--- src/rtl/seg7_pkg.sv ---
// Shared constants and types for the adder / seven-segment display block.
package seg7_pkg;

  localparam logic [1:0] OP_ADD = 2'b00;
  localparam logic [1:0] OP_ACC = 2'b01;
  localparam logic [1:0] OP_CLR = 2'b10;
  localparam logic [1:0] OP_NOP = 2'b11;

  // Active-low segments g..a on bits 6..0; all ones is a dark digit.
  localparam logic [6:0] SEG_BLANK = 7'h7F;

  typedef enum logic {
    ST_BLANK = 1'b0,
    ST_SHOW  = 1'b1
  } disp_state_e;

endpackage

--- src/rtl/hex_to_seg.sv ---
// Combinational hex nibble to active-low seven-segment decoder (g..a on bits 6..0).
module hex_to_seg (
  input  logic [3:0] nibble,
  output logic [6:0] seg_c
);

  always_comb begin
    seg_c = 7'h7F;
    case (nibble)
      4'h0: seg_c = 7'b1000000;
      4'h1: seg_c = 7'b1111001;
      4'h2: seg_c = 7'b0100100;
      4'h3: seg_c = 7'b0110000;
      4'h4: seg_c = 7'b0011001;
      4'h5: seg_c = 7'b0010010;
      4'h6: seg_c = 7'b0000010;
      4'h7: seg_c = 7'b1111000;
      4'h8: seg_c = 7'b0000000;
      4'h9: seg_c = 7'b0010000;
      4'hA: seg_c = 7'b0001000;
      4'hB: seg_c = 7'b0000011;
      4'hC: seg_c = 7'b1000110;
      4'hD: seg_c = 7'b0100001;
      4'hE: seg_c = 7'b0000110;
      4'hF: seg_c = 7'b0001110;
      default: seg_c = 7'h7F;
    endcase
  end

endmodule

--- src/rtl/adder_display_mux.sv ---
// Add/accumulate unit whose result is shown as hex on a multiplexed
// seven-segment display with per-slot anode blanking.
module adder_display_mux
  import seg7_pkg::*;
#(
  parameter int unsigned WIDTH        = 8,
  parameter int unsigned NUM_DIGITS   = 4,
  parameter int unsigned REFRESH_DIV  = 100000,
  parameter int unsigned BLANK_CYCLES = 16,
  parameter int unsigned BLANK_LZ     = 0
) (
  input  logic                  clk,
  input  logic                  rst_n,
  input  logic [WIDTH-1:0]      a,
  input  logic [WIDTH-1:0]      b,
  input  logic [1:0]            op,
  input  logic                  load,
  output logic                  done,
  output logic [6:0]            seg,
  output logic [NUM_DIGITS-1:0] an,
  output logic                  ovf
);

  localparam int unsigned DW   = 4 * NUM_DIGITS;
  localparam int unsigned CNTW = (REFRESH_DIV > 1) ? $clog2(REFRESH_DIV) : 1;
  localparam int unsigned IDXW = (NUM_DIGITS > 1) ? $clog2(NUM_DIGITS) : 1;

  localparam logic [CNTW-1:0] CNT_LAST  = CNTW'(REFRESH_DIV - 1);
  localparam logic [CNTW-1:0] BLANK_END = CNTW'(BLANK_CYCLES);
  localparam logic [IDXW-1:0] IDX_LAST  = IDXW'(NUM_DIGITS - 1);

  logic [WIDTH-1:0]      result_q, result_d;
  logic                  ovf_q, ovf_d;
  logic                  done_q, done_d;
  logic [WIDTH:0]        add_sum_c, acc_sum_c;

  logic [CNTW-1:0]       cnt_q, cnt_d;
  logic [IDXW-1:0]       idx_q, idx_d;
  disp_state_e           state_q, state_d;
  logic [DW-1:0]         disp_q, disp_d;
  logic [DW-1:0]         disp_shift_c;
  logic [3:0]            nibble_c;
  logic [6:0]            hex_seg_c;
  logic [6:0]            seg_q, seg_d;
  logic [NUM_DIGITS-1:0] an_q, an_d;

  assign add_sum_c = {1'b0, a} + {1'b0, b};
  assign acc_sum_c = {1'b0, result_q} + {1'b0, a};

  // Arithmetic: ACC keeps overflow sticky; reserved op is a silent no-op.
  always_comb begin
    result_d = result_q;
    ovf_d    = ovf_q;
    done_d   = 1'b0;
    if (load) begin
      case (op)
        OP_ADD: begin
          result_d = add_sum_c[WIDTH-1:0];
          ovf_d    = add_sum_c[WIDTH];
        end
        OP_ACC: begin
          result_d = acc_sum_c[WIDTH-1:0];
          ovf_d    = ovf_q | acc_sum_c[WIDTH];
        end
        OP_CLR: begin
          result_d = '0;
          ovf_d    = 1'b0;
        end
        default: ;
      endcase
      done_d = (op != OP_NOP);
    end
  end

  // Slot timing and next display state; the value is latched at slot start.
  always_comb begin
    cnt_d   = cnt_q + 1'b1;
    idx_d   = idx_q;
    state_d = state_q;
    if (cnt_q == CNT_LAST) begin
      cnt_d = '0;
      idx_d = (idx_q == IDX_LAST) ? '0 : idx_q + 1'b1;
    end
    state_d      = (cnt_d < BLANK_END) ? ST_BLANK : ST_SHOW;
    disp_d       = (cnt_d == '0) ? DW'(result_q) : disp_q;
    disp_shift_c = disp_d >> {idx_d, 2'b00};
    nibble_c     = disp_shift_c[3:0];
  end

  hex_to_seg u_hex_to_seg (
    .nibble (nibble_c),
    .seg_c  (hex_seg_c)
  );

  // Anode/segment drive for the upcoming cycle, including leading-zero blanking.
  always_comb begin
    an_d  = '1;
    seg_d = SEG_BLANK;
    if (state_d == ST_SHOW) begin
      an_d = ~(NUM_DIGITS'(1) << idx_d);
      if (!((BLANK_LZ != 0) && (idx_d != '0) && (disp_shift_c == '0))) begin
        seg_d = hex_seg_c;
      end
    end
  end

  always_ff @(posedge clk or negedge rst_n) begin
    if (!rst_n) begin
      result_q <= '0;
      ovf_q    <= 1'b0;
      done_q   <= 1'b0;
      cnt_q    <= '0;
      idx_q    <= '0;
      state_q  <= ST_BLANK;
      disp_q   <= '0;
      seg_q    <= SEG_BLANK;
      an_q     <= '1;
    end else begin
      result_q <= result_d;
      ovf_q    <= ovf_d;
      done_q   <= done_d;
      cnt_q    <= cnt_d;
      idx_q    <= idx_d;
      state_q  <= state_d;
      disp_q   <= disp_d;
      seg_q    <= seg_d;
      an_q     <= an_d;
    end
  end

  assign done = done_q;
  assign ovf  = ovf_q;
  assign seg  = seg_q;
  assign an   = an_q;

endmodule

--- config.mk ---
export PLATFORM = ihp-sg13g2
export DESIGN_NAME = adder_display_mux
export DESIGN_NICKNAME = d
export VERILOG_FILES = /design/src/rtl/seg7_pkg.sv /design/src/rtl/hex_to_seg.sv /design/src/rtl/adder_display_mux.sv
export SDC_FILE = /design/constraint.sdc
export NUM_CORES = 1
export LEC_CHECK = 0
export BUFFER_PORTS_ARGS = -buffer_cell sg13g2_buf_1
export CAP_MARGIN = 20
export CORE_ASPECT_RATIO = 0.5
export CORE_MARGIN = 25
export CORE_UTILIZATION = 35
export CTS_CLUSTER_SIZE = 5
export DETAILED_ROUTE_END_ITERATION = 8
export PLACE_DENSITY_LB_ADDON = 0.15
export SLEW_MARGIN = 5
export SYNTH_ARGS = -nofsm -noshare
export SYNTH_HDL_FRONTEND = slang
export SYNTH_SLANG_ARGS = --single-unit
--- constraint.sdc ---
create_clock -name clk -period 3.6 [get_ports clk]
set_input_delay 0.72 -clock clk [delete_from_list [all_inputs] [get_ports clk]]
set_output_delay 0.72 -clock clk [all_outputs]
set_load 0.1 [all_outputs]
; ---- Word-level counts from Yosys, hierarchy flattened
; Memories as Yosys holds them, arrays and structs flattened.
; Cells that the tools add are included.
[op_classes]
mux = 9
magnitude_cmp = 1
bitwise_logic = 2
shifts = 2
n_eq_ne = 5
reduce_logical = 4
addsub = 4
[op_table]
columns = op, count
row1 = one-hot mux 8 bit (3 select lines), 1
row2 = adder 8 x 8 -> 9 bit, 2
row3 = adder 17 x 1 -> 17 bit (second input constant), 1
row4 = == test 17 bit (second input constant), 1
row5 = zero test 17 bit, 1
row6 = < comparator 17 x 5 -> 1 bit (second input constant), 1
row7 = 2-to-1 mux 17 bit, 1
row8 = 2-to-1 mux 16 bit, 1
row9 = >> shifter 16 x 4 -> 4 bit, 1
row10 = 2-to-1 mux 7 bit, 1
row11 = == test 2 bit (second input constant), 2
row12 = 2-to-1 mux 2 bit, 2
row13 = 2-to-1 mux 4 bit, 1
row14 = inverter 4 bit, 1
row15 = left shift 1 x 2 -> 4 bit (first input constant), 1
row16 = one-hot mux 1 bit (3 select lines), 1
row17 = nonzero test 3 bit, 1
row18 = adder 2 x 1 -> 2 bit (second input constant), 1
row19 = == test 2 x 1 -> 1 bit (second input constant), 1
row20 = zero test 2 bit, 1
row21 = != test 2 bit (second input constant), 1
row22 = AND reduction 2 bit, 1
row23 = 2-to-1 mux 1 bit, 1
row24 = OR 1 bit, 1
[totals]
romBits = 112
register_bits = 56
memories = 1
wordCells = 36
output_inout_bits = 13
[mem_list]
columns = name, words, width, rd, rd_clocked_by_memory_dff, write_ports, line
row1 = (no name shown), 16, 7, 1, 0, 0, hex_to_seg.sv:9  ; case (nibble)

; ---- Longest topological paths before layout
; Gate-level depths: netlist of the first run.
; An unclocked memory read counts as a cell.
[logic_depth]
word_depth = 7
mapped_depth = 14
mapped_depth_nobuf = 9

; ---- By module
; A second synthesis of the first run with hierarchy kept.
[unflattened]
hier_cells = 451
hier_area_um2 = 6713.1
[modules_own_cells]
columns = mod, seq_area_each_um2, area_each_um2, cells_per_inst, n_inst
row1 = adder_display_mux, 2743.4, 6265.0, 413, 1
row2 = hex_to_seg, 0.0, 448.1, 38, 1

; ---- Worst setup path after synthesis of the first run
; OpenSTA, ideal clock, no wires.
[synth_path]
path_type = input -> register
startpoint = input a[0]
endpoint = register result_q[7]
path_slack_ns = 1.559
path_stages = 11
n_path_buf = 2
t_arrival_ns = 1.910
required_ns = 3.468
path_cell_list = buf_1 a22oi_1 or4_1 a221oi_1 or3_1 buf_1 a21oi_1 nand3b_1 mux2_1 nand2_1 nand4_1
[synth_via]
elab_chain_len = 2
[synth_rtl]
columns = element, line
row1 = "start, declared", adder_display_mux.sv:14  ; input logic [WIDTH-1:0] a,
row2 = "adder 8 x 8 -> 9 bit, on equally long branches", "adder_display_mux.sv:48, adder_display_mux.sv:47"
row3 = one-hot mux 8 bit (3 select lines) *, adder_display_mux.sv:56  ; case (op)
row4 = "end signal, assigned", adder_display_mux.sv:119  ; result_q <= result_d;
row5 = "end, declared", adder_display_mux.sv:32  ; logic [WIDTH-1:0] result_q, result_d;
; Every way passes the cells marked *; elsewhere a longest branch is shown, timed or not.
; A chain may end at the register's enable or synchronous reset.

; ---- Worst setup path after layout of the first run
[layout_path]
startpoint = register cnt_q[0]
endpoint = register seg_q[1], in the netlist seg[1]
[layout_via]
elab_chain_len = 7
[layout_rtl]
columns = element, line
row1 = "start, declared", adder_display_mux.sv:37  ; logic [CNTW-1:0] cnt_q, cnt_d;
row2 = "start signal, assigned", adder_display_mux.sv:122  ; cnt_q <= cnt_d;
row3 = adder 17 x 1 -> 17 bit / == test 17 bit (equally long branches), "adder_display_mux.sv:77, adder_display_mux.sv:80"
row4 = 2-to-1 mux 17 bit, adder_display_mux.sv:80  ; if (cnt_q == CNT_LAST) begin
row5 = zero test 17 bit, adder_display_mux.sv:85  ; disp_d = (cnt_d == '0) ? DW'(result_q) : disp_q;
row6 = 2-to-1 mux 16 bit, adder_display_mux.sv:85
row7 = >> shifter 16 x 4 -> 4 bit, adder_display_mux.sv:86  ; disp_shift_c = disp_d >> {idx_d, 2'b00};
row8 = memory (16 x 7 bit), n/a
row9 = 2-to-1 mux 7 bit *, adder_display_mux.sv:99  ; if (state_d == ST_SHOW) begin
row10 = "end signal, assigned", adder_display_mux.sv:126  ; seg_q <= seg_d;
row11 = "end, declared", adder_display_mux.sv:44  ; logic [6:0] seg_q, seg_d;
; Marked as above.

==> impl_metrics.csv, run 1 <==
group,metric,value,unit
die,ioPinCount,34,
route,wl,11300,µm
sta,slew_violations,0,
die,core_area,0.0184,mm²
sta,finalClockSkew,0.00262,ns
power,p_sw,257,µW
synthesis,synth.net_count,465,
final_layout,drive_gt1_share,3.64,%
synthesis,synthDistinctLibCells,34,
route,postRouteAntennaNets,0,
synthesis,ys_ff_latch,56,
clock_tree,numCtsBuffers,9,
power,ir_drop,1790,µV
route,avgViaCountPerCell,6.37,
status,outcome,"finished clean",
hold_path,hp-start,"disp_q[14]",
final_layout,fin_nets,490,
critical_path,cp.required,3.62,ns
sta,drv_fanout,0,
clock_tree,clock_latency,0.18,ns
clock_tree,cts_hold_buf,0,
place,place.gp.congestion,0.461,
sta,rsz0062_at_grt,"false",
sta,fin_setup_tns,0,ns
synthesis,yosys.area.top_type,"dfrbpq_1",
final_layout,final_common_cell,"buf_1",
critical_path,start_kind,"flop",
power,p_sw_share,19.0,%
die,die_area,0.0363,mm²
sta,worst_hold_slack,0.271,ns
final_layout,diodes,0,
place,port_buffers,33,
synthesis,yosys_warnings,1,
route,wl_metal4,118,µm
final_layout,fin_area,0.00685,mm²
route,top_layer,"Metal4",
sta,clock.fmax,433,MHz
critical_path,reg2reg_from,"cnt_q[0]",
power,cellPowerDensity,197,mW/mm²
critical_path,cp-startpoint,"cnt_q[0]",
synthesis,synth_top_area_share,40.9,%
clock_tree,cts_htree_levels,3,
route,wl_metal3,5410,µm
die,initial_core_util,36.4,%
route,first_iter_violations,123,
power,p_comb_share,10.8,%
die,die_y,148,µm
synthesis,avgSynthCellArea,15.1,µm²
grt,grt_usage,4.24,%
route,vias,2976,
clock_tree,postCtsSetupRepairBufs,0,
sta,post-route-period-util,64.2,%
die,taps,0,
grt,grt_pass1_wl,18600,µm
clock_tree,cts_resized,0,
final_layout,fillers,1194,
power,p_leak,0.746,µW
synthesis,syn_inst,444,
sta,setup_viol,0,
route,dr.pass1.iters,4,
power,total_power,1350,µW
die,num_rows,25,
critical_path,critPathArrivalTime,2.33,ns
sta,finalHoldViolCount,0,
clock_tree,root_buffer,"buf_8",
route,routedWlPerCell,24.2,µm
grt,grt_pass1_vias,3119,
synthesis,netlist_top_cells_area,"dfrbpq_1 41%, xnor2_1 6.5%, o21ai_1 4.3%, nand2_1 4.1%, nor2_1 3.0%",
die,fp.dieW,246,µm
route,post-route-drc-count,0,
clock_tree,path_clk_slew,0.03,ns
job,drv_cap,0,
critical_path,path_max_fanout,8,
critical_path,critPathKind,"reg2reg",
sta,worstMarginPinSlew,0.438,ns
sta,min_period,2.31,ns
power,pwr-share-clk,24.4,%
final_layout,final_cell_mix,"58 x buf_1, 56 x dfrbpq_1, 38 x nand2_1",
final_layout,area.growth.synth_to_final,2.25,%
critical_path,cp-end-kind,"flop",
place,dpl.hpwl,8860,µm
power,seqPwrFrac,64.8,%
route,drt-metal2-wl,5770,µm
clock_tree,clock-sinks,56,
clock_tree,cts_max_path_buffers,2,
sta,maxSlewHeadroom,82.5,%
synthesis,yosysSeqAreaShare,40.9,%
power,intPower,1090,µW
clock_tree,cts_tree,"done",
synthesis,synthesis.area,0.00670,mm²
grt,grt_remaining_overflow,0,
place,place_area,0.00664,mm²
grt,antenna_found_initial,0,
hold_path,hold_path.class,"reg2reg",
grt,grt_max_degree,9,
[per-stage QoR]
step | util (%) | worst slack [ns] | instances
after floorplan | - | 1.56 | 444
after global placement | 36.1 | 1.28 | 458
after detailed placement | 36.1 | 1.27 | 458
after CTS | 37.2 | 1.26 | 467
after global routing | 37.2 | 1.04 | 467
final | 37.2 | 1.29 | 467
[sequential cells by signal, summed over array words and instances (netlist names)]
register,flops
disp_q,16
result_q,8
cnt_q,17
ovf,1
idx_q,2
done,1
seg,7
an,4
[worst max-delay path, stage by stage, from the launching register on]
cell      delay [ns]
dfrbpq_1        0.23
nand4_1         0.31
nor2_2          0.18
nand4_1         0.32
mux2_2          0.23
o21ai_1         0.09
and4_1          0.26
buf_1           0.20
nand2_1         0.09
xnor2_1         0.11
a221oi_1        0.14
[metal layers]
metal | up-vias | track usage (%)
Metal2 | 1343 | 9.99
Metal5 | - | 0
Metal1 | 1600 | -
Metal3 | 33 | 7.28
Metal4 | 0 | 0
[cells in the mapped netlist, drive strengths merged]
library cell and number:
nand3 22, or4 1, nand4 9, a221oi 10, nor2b 4, nand3b 5
nand2 38, and3 6, dfrbpq 56, nor3 17, inv 32, a21o 13
or2 7, o21ai 32, a21oi 19, mux2 13, xor2 9, xnor2 30
or3 2, a22oi 11, and2 18, buf 44, nand2b 3, nor2 30
nor4 5, and4 8
[area by class of cell]
class / count / area [µm²] / area share, %
multi-input combinational: 312 / 3300 / 48.2
sequential: 56 / 2740 / 40.0
timing repair buffer: 58 / 421 / 6.14
clock buffer: 9 / 212 / 3.10
inverter: 32 / 176 / 2.57
[power groups by stage]
stage          combinational (µW)  clock [µW]  sequential [µW]
5_1_grt                       164         362              880
3_5_place_dp                  147           0              885
6_report                      146         329              875
3_3_place_gp                  145           0              885
4_1_cts                       147         341              877
2_1_floorplan                 106           0              884
[worst paths after layout]
path                       slack, ns  depth (start not counted)     endpoint
max reg2reg                     1.29                         10       seg[1]
max in group asynchronous       2.08                          4       seg[5]
min in group asynchronous       0.78                          1  result_q[2]
min reg2reg                     0.27                          1   disp_q[14]
min                             0.27                          1   disp_q[14]
max                             1.29                         10       seg[1]
[kinds of logic (layout without fill, tap and decap cells)]
| group | count (synthesis) | in the layout | synth area share [%] |
|---|---|---|---|
| compound gates | 85 | 85 | 13.3 |
| flops | 56 | 56 | 40.9 |
| xor+xnor | 39 | 39 | 8.44 |
| buf+inv | 76 | 99 | 9.82 |
| simple gates | 175 | 175 | 23.9 |
| mux | 13 | 13 | 3.60 |
(Power assumes the default switching activity.)
==> run 2: changes to the inputs <==
- clock period: 3.6 -> 1.9 ns (I/O delays scaled with it)
==> run 2 against run 1 <==
Compared with the run above: wire length grew 3.1%; power grew 90%; via count up 2.9%; clock skew increased by 0.0019 ns; design area increased by 3.8%; cell count grew 6.4%; sequential share of layout area fell by 1.4 points; register-to-register slack got worse by 1.2 ns; worst hold slack better by 0.0011 ns; worst setup slack got worse by 1.2 ns; clock-buffer cell count stayed put; utilization increased by 1.4 points.
==> impl_metrics.csv, run 2 (synthesized netlist as in run 1, its figures left out) <==
group,metric,value,unit
status,outcome,"finished clean",
sta,clock.fmax,564,MHz
clock_tree,cts_htree_levels,3,
die,num_rows,25,
route,post-route-drc-count,0,
die,ioPinCount,34,
route,avgViaCountPerCell,6.16,
grt,grt_remaining_overflow,0,
final_layout,largest-register,"cnt_q",
power,p_sw,492,µW
critical_path,path_max_fanout,7,
route,vias,3063,
sta,slew_violations,0,
power,cellPowerDensity,361,mW/mm²
grt,grt_pass1_vias,3264,
die,taps,0,
grt,grt_max_degree,9,
final_layout,diodes,0,
clock_tree,cts_hold_buf,0,
clock_tree,path_clk_slew,0.03,ns
sta,min_period,1.77,ns
clock_tree,clock-sinks,56,
power,p_sw_share,19.2,%
power,p_leak,0.729,µW
critical_path,critPathKind,"reg2reg",
die,fp.dieW,246,µm
power,total_power,2570,µW
die,initial_core_util,36.4,%
critical_path,cp.required,1.93,ns
critical_path,start_kind,"flop",
sta,post-route-period-util,93.3,%
die,die_y,148,µm
final_layout,instances_no_fill,497,
final_layout,top_regs,"cnt_q (17), disp_q (16), result_q (8)",
route,dr.pass1.iters,4,
route,first_iter_violations,156,
place,place_inst,482,
final_layout,largest_reg_flops,17,
route,postRouteAntennaNets,0,
final_layout,area.growth.synth_to_final,6.12,%
final_layout,final_cell_mix,"80 x buf_1, 53 x dfrbpq_1, 37 x nand2_1",
route,wl,11600,µm
clock_tree,cts_max_path_buffers,2,
sta,finalClockSkew,0.00453,ns
place,place.gp.congestion,0.462,
final_layout,fin_area,0.00711,mm²
final_layout,fin_nets,520,
sta,fin_setup_tns,0,ns
sta,drv_fanout,0,
sta,finalHoldViolCount,0,
grt,grt_pass1_wl,19300,µm
sta,setup_viol,0,
die,die_area,0.0363,mm²
sta,worstMarginPinSlew,0.428,ns
die,core_area,0.0184,mm²
clock_tree,clock_latency,0.18,ns
hold_path,hold_path.class,"reg2reg",
critical_path,critPathArrivalTime,1.81,ns
final_layout,final_common_cell,"buf_1",
sta,maxSlewHeadroom,82.9,%
place,dpl.hpwl,9220,µm
clock_tree,cts_tree,"done",
place,place_area,0.00683,mm²
power,pwr-share-clk,24.4,%
final_layout,drive_gt1_share,6.64,%
route,routedWlPerCell,23.4,µm
grt,antenna_found_initial,0,
clock_tree,numCtsBuffers,9,
power,intPower,2070,µW
critical_path,cp-end-kind,"flop",
grt,grt_usage,4.41,%
power,p_comb_share,11.0,%
job,drv_cap,0,
power,ir_drop,4290,µV
clock_tree,root_buffer,"buf_8",
power,seqPwrFrac,64.6,%
place,port_buffers,33,
run 2: cell types whose count changed in the layout (fill, tap and decap cells not counted), sizes merged:
cell,before,now
buf,67,97
run 2: power groups by stage:
stage / Sequential (µW) / Clock, µW / Combinational [µW]
floorplan: 1670 / 0 / 200
global placement: 1670 / 0 / 283
detailed placement: 1670 / 0 / 283
CTS: 1660 / 644 / 284
global route: 1660 / 693 / 317
finish: 1660 / 627 / 282
run 2: what timing repair did:
| item | CTS | global route |
|---|---|---|
| resized for setup | 0 | 11 |
| setup buffers | 0 | 6 |
| setup endpoints to repair | 0 | 10 |
run 2: final cells by class:
type / instances / area (µm²)
fill: 1204 / 11300
inverter: 32 / 176
sequential: 56 / 2750
clock buffer: 9 / 212
timing repair buffer: 88 / 664
multi-input combinational: 312 / 3310
run 2: worst max-delay path, stage by stage (launching register included):
cell and delay, ns:
dfrbpq_1 0.21, and4_1 0.20, buf_1 0.10, nand4_1 0.14, buf_2 0.13, mux2_2 0.15, o21ai_1 0.10, and4_2 0.24
buf_4 0.13, buf_1 0.09, nor2_1 0.04, a221oi_1 0.12
run 2: final timing paths:
| path | start | slack, ns | cells after the start | to |
|---|---|---|---|---|
| min in group asynchronous | rst_n | 0.52 | 1 | disp_q[5] |
| worst max-delay path | cnt_q[14] | 0.13 | 11 | seg[6] |
| worst min register to register | disp_q[11] | 0.27 | 1 | disp_q[11] |
| worst max register to register | cnt_q[14] | 0.13 | 11 | seg[6] |
| worst min-delay path | disp_q[11] | 0.27 | 1 | disp_q[11] |
| max in group asynchronous | rst_n | 0.93 | 3 | seg[6] |
run 2: stage by stage:
step	setup WS (ns)	util, %	hold slack, ns
after floorplan	0.159	-	0.254
after global routing	-0.00168	38.6	0.287
after global placement	0.0608	37.1	0.264
after CTS	0.0507	38.2	0.276
after detailed placement	0.0475	37.1	0.266
final	0.127	38.6	0.272
run 2: per-layer routing:
metal   GRT usage [%]  wire (µm)  share of wire [%]
Metal5              0          0                  0
Metal4              0        113               0.97
Metal3           7.91       5670                 49
Metal2           9.93       5860                 50
==> run 3: changes to the inputs <==
- BUFFER_PORTS_ARGS: -buffer_cell sg13g2_buf_1 -> not set
- DONT_BUFFER_PORTS: not set -> 1
- clock period: 1.9 -> 2.11 ns (I/O delays scaled with it)
==> run 3 against run 2 <==
Compared with the run above: power is 12% lower; die area unchanged; critical endpoint is now seg[5]; combinational power down 35%; critical path depth down 2; worst setup slack gained 0.048 ns; register-to-register slack improved by 0.05 ns.
==> impl_metrics.csv, run 3 (synthesized netlist as in run 1, its figures left out) <==
group,metric,value,unit
status,outcome,"finished clean",
die,num_rows,25,
power,ir_drop,4430,µV
power,cellPowerDensity,343,mW/mm²
final_layout,largest_reg_flops,17,
final_layout,top_regs,"cnt_q (17), disp_q (16), result_q (8)",
sta,clock.fmax,517,MHz
clock_tree,root_buffer,"buf_8",
sta,post-route-period-util,91.7,%
power,total_power,2260,µW
final_layout,drive_gt1_share,5.14,%
route,wl,11400,µm
final_layout,fin_util,35.8,%
critical_path,critPathArrivalTime,1.96,ns
die,die_y,148,µm
final_layout,area.growth.synth_to_final,-1.60,%
final_layout,final_common_cell,"dfrbpq_1",
critical_path,cp-end-kind,"flop",
grt,grt_pass1_vias,2891,
die,initial_core_util,36.4,%
final_layout,diodes,0,
hold_path,hold_path.class,"reg2reg",
route,dr.pass1.iters,4,
grt,grt_pass1_wl,18500,µm
sta,finalClockSkew,0.00287,ns
grt,antenna_found_initial,0,
clock_tree,cts_hold_buf,0,
critical_path,cp.required,2.14,ns
place,port_buffers,0,
final_layout,fin_nets,451,
final_layout,final_cell_mix,"56 x dfrbpq_1, 38 x nand2_1, 32 x o21ai_1",
grt,grt_remaining_overflow,0,
die,core_area,0.0184,mm²
job,drv_cap,0,
critical_path,path_max_fanout,8,
place,dpl.hpwl,8630,µm
sta,worstMarginPinSlew,0.440,ns
clock_tree,cts_tree,"done",
grt,grt_max_degree,57,
critical_path,start_kind,"flop",
sta,finalHoldViolCount,0,
final_layout,largest-register,"cnt_q",
grt,grt_usage,4.29,%
sta,final.setup.worst_slack,0.175,ns
sta,drv_fanout,0,
power,p_leak,0.762,µW
die,fp.dieW,246,µm
die,die_area,0.0363,mm²
route,avgViaCountPerCell,6.58,
clock_tree,numCtsBuffers,9,
critical_path,critPathKind,"reg2reg",
die,taps,0,
sta,maxSlewHeadroom,82.4,%
route,routedWlPerCell,26.7,µm
final_layout,instances_no_fill,428,
clock_tree,clock_latency,0.18,ns
route,vias,2816,
clock_tree,cts_max_path_buffers,2,
sta,slew_violations,0,
clock_tree,path_clk_slew,0.03,ns
sta,min_period,1.93,ns
route,first_iter_violations,156,
die,ioPinCount,34,
sta,setup_viol,0,
place,place.gp.congestion,0.457,
sta,fin_setup_tns,0,ns
place,dp_slack,0.102,ns
route,postRouteAntennaNets,0,
place,place_inst,416,
clock_tree,clock-sinks,56,
clock_tree,cts_htree_levels,3,
route,post-route-drc-count,0,
sta,rsz0062_at_grt,"false",
## run 3: cell types whose count changed in the layout (fill, tap and decap cells not counted), sizes merged
cell and delta:
buf -69
## run 3: what timing repair did
item                       in CTS  in global routing
setup buffers                   0                  3
gates resized for setup         0                  2
setup endpoints to repair       0                  7
## run 3: path summary, 6_finish.rpt
check / from / endpoint / slack (ns) / cells after the start
setup / recovery: cnt_q[9] / seg[5] / 0.18 / 9
hold / removal: disp_q[12] / disp_q[12] / 0.27 / 1
setup reg to reg: cnt_q[9] / seg[5] / 0.18 / 9
hold reg to reg: disp_q[12] / disp_q[12] / 0.27 / 1
max in group asynchronous: rst_n / seg[0] / 1.72 / 0
min in group asynchronous: rst_n / cnt_q[4] / 0.35 / 0
## run 3: cell type report
| class | count | area (µm²) |
|---|---|---|
| clock buffers | 9 | 212 |
| fillers | 1203 | 11800 |
| inverters | 32 | 176 |
| repair buffers | 19 | 161 |
| multi-input cells | 312 | 3300 |
| flip-flops and latches | 56 | 2740 |
## run 3: worst max-delay path: stages (launching register included)
cell and delay [ns]:
dfrbpq_1 0.25, and4_1 0.24, and4_1 0.25, and2_1 0.17, buf_2 0.14, nand4_1 0.17
and4_1 0.20, nor2_2 0.12, o21ai_1 0.08, a221oi_1 0.17
## run 3: routing by layer
layer	wire (µm)	track usage [%]
Metal5	0	0
Metal3	5600	7.57
Metal2	5790	9.82
Metal4	28	0
## run 3: where the power goes
| part | total, µW | switching (µW) | internal (µW) |
|---|---|---|---|
| combinational | 184 | 101 | 83.5 |
| clock | 562 | 247 | 314 |
| sequential | 1510 | 55.2 | 1460 |
## run 3: per-stage QoR
stage               hold slack (ns)  instance area (µm²)
detailed placement            0.264                 6340
floorplan                     0.254                 6700
global placement              0.264                 6340
finish                        0.273                 6600
global route                  0.292                 6600
CTS                           0.275                 6550
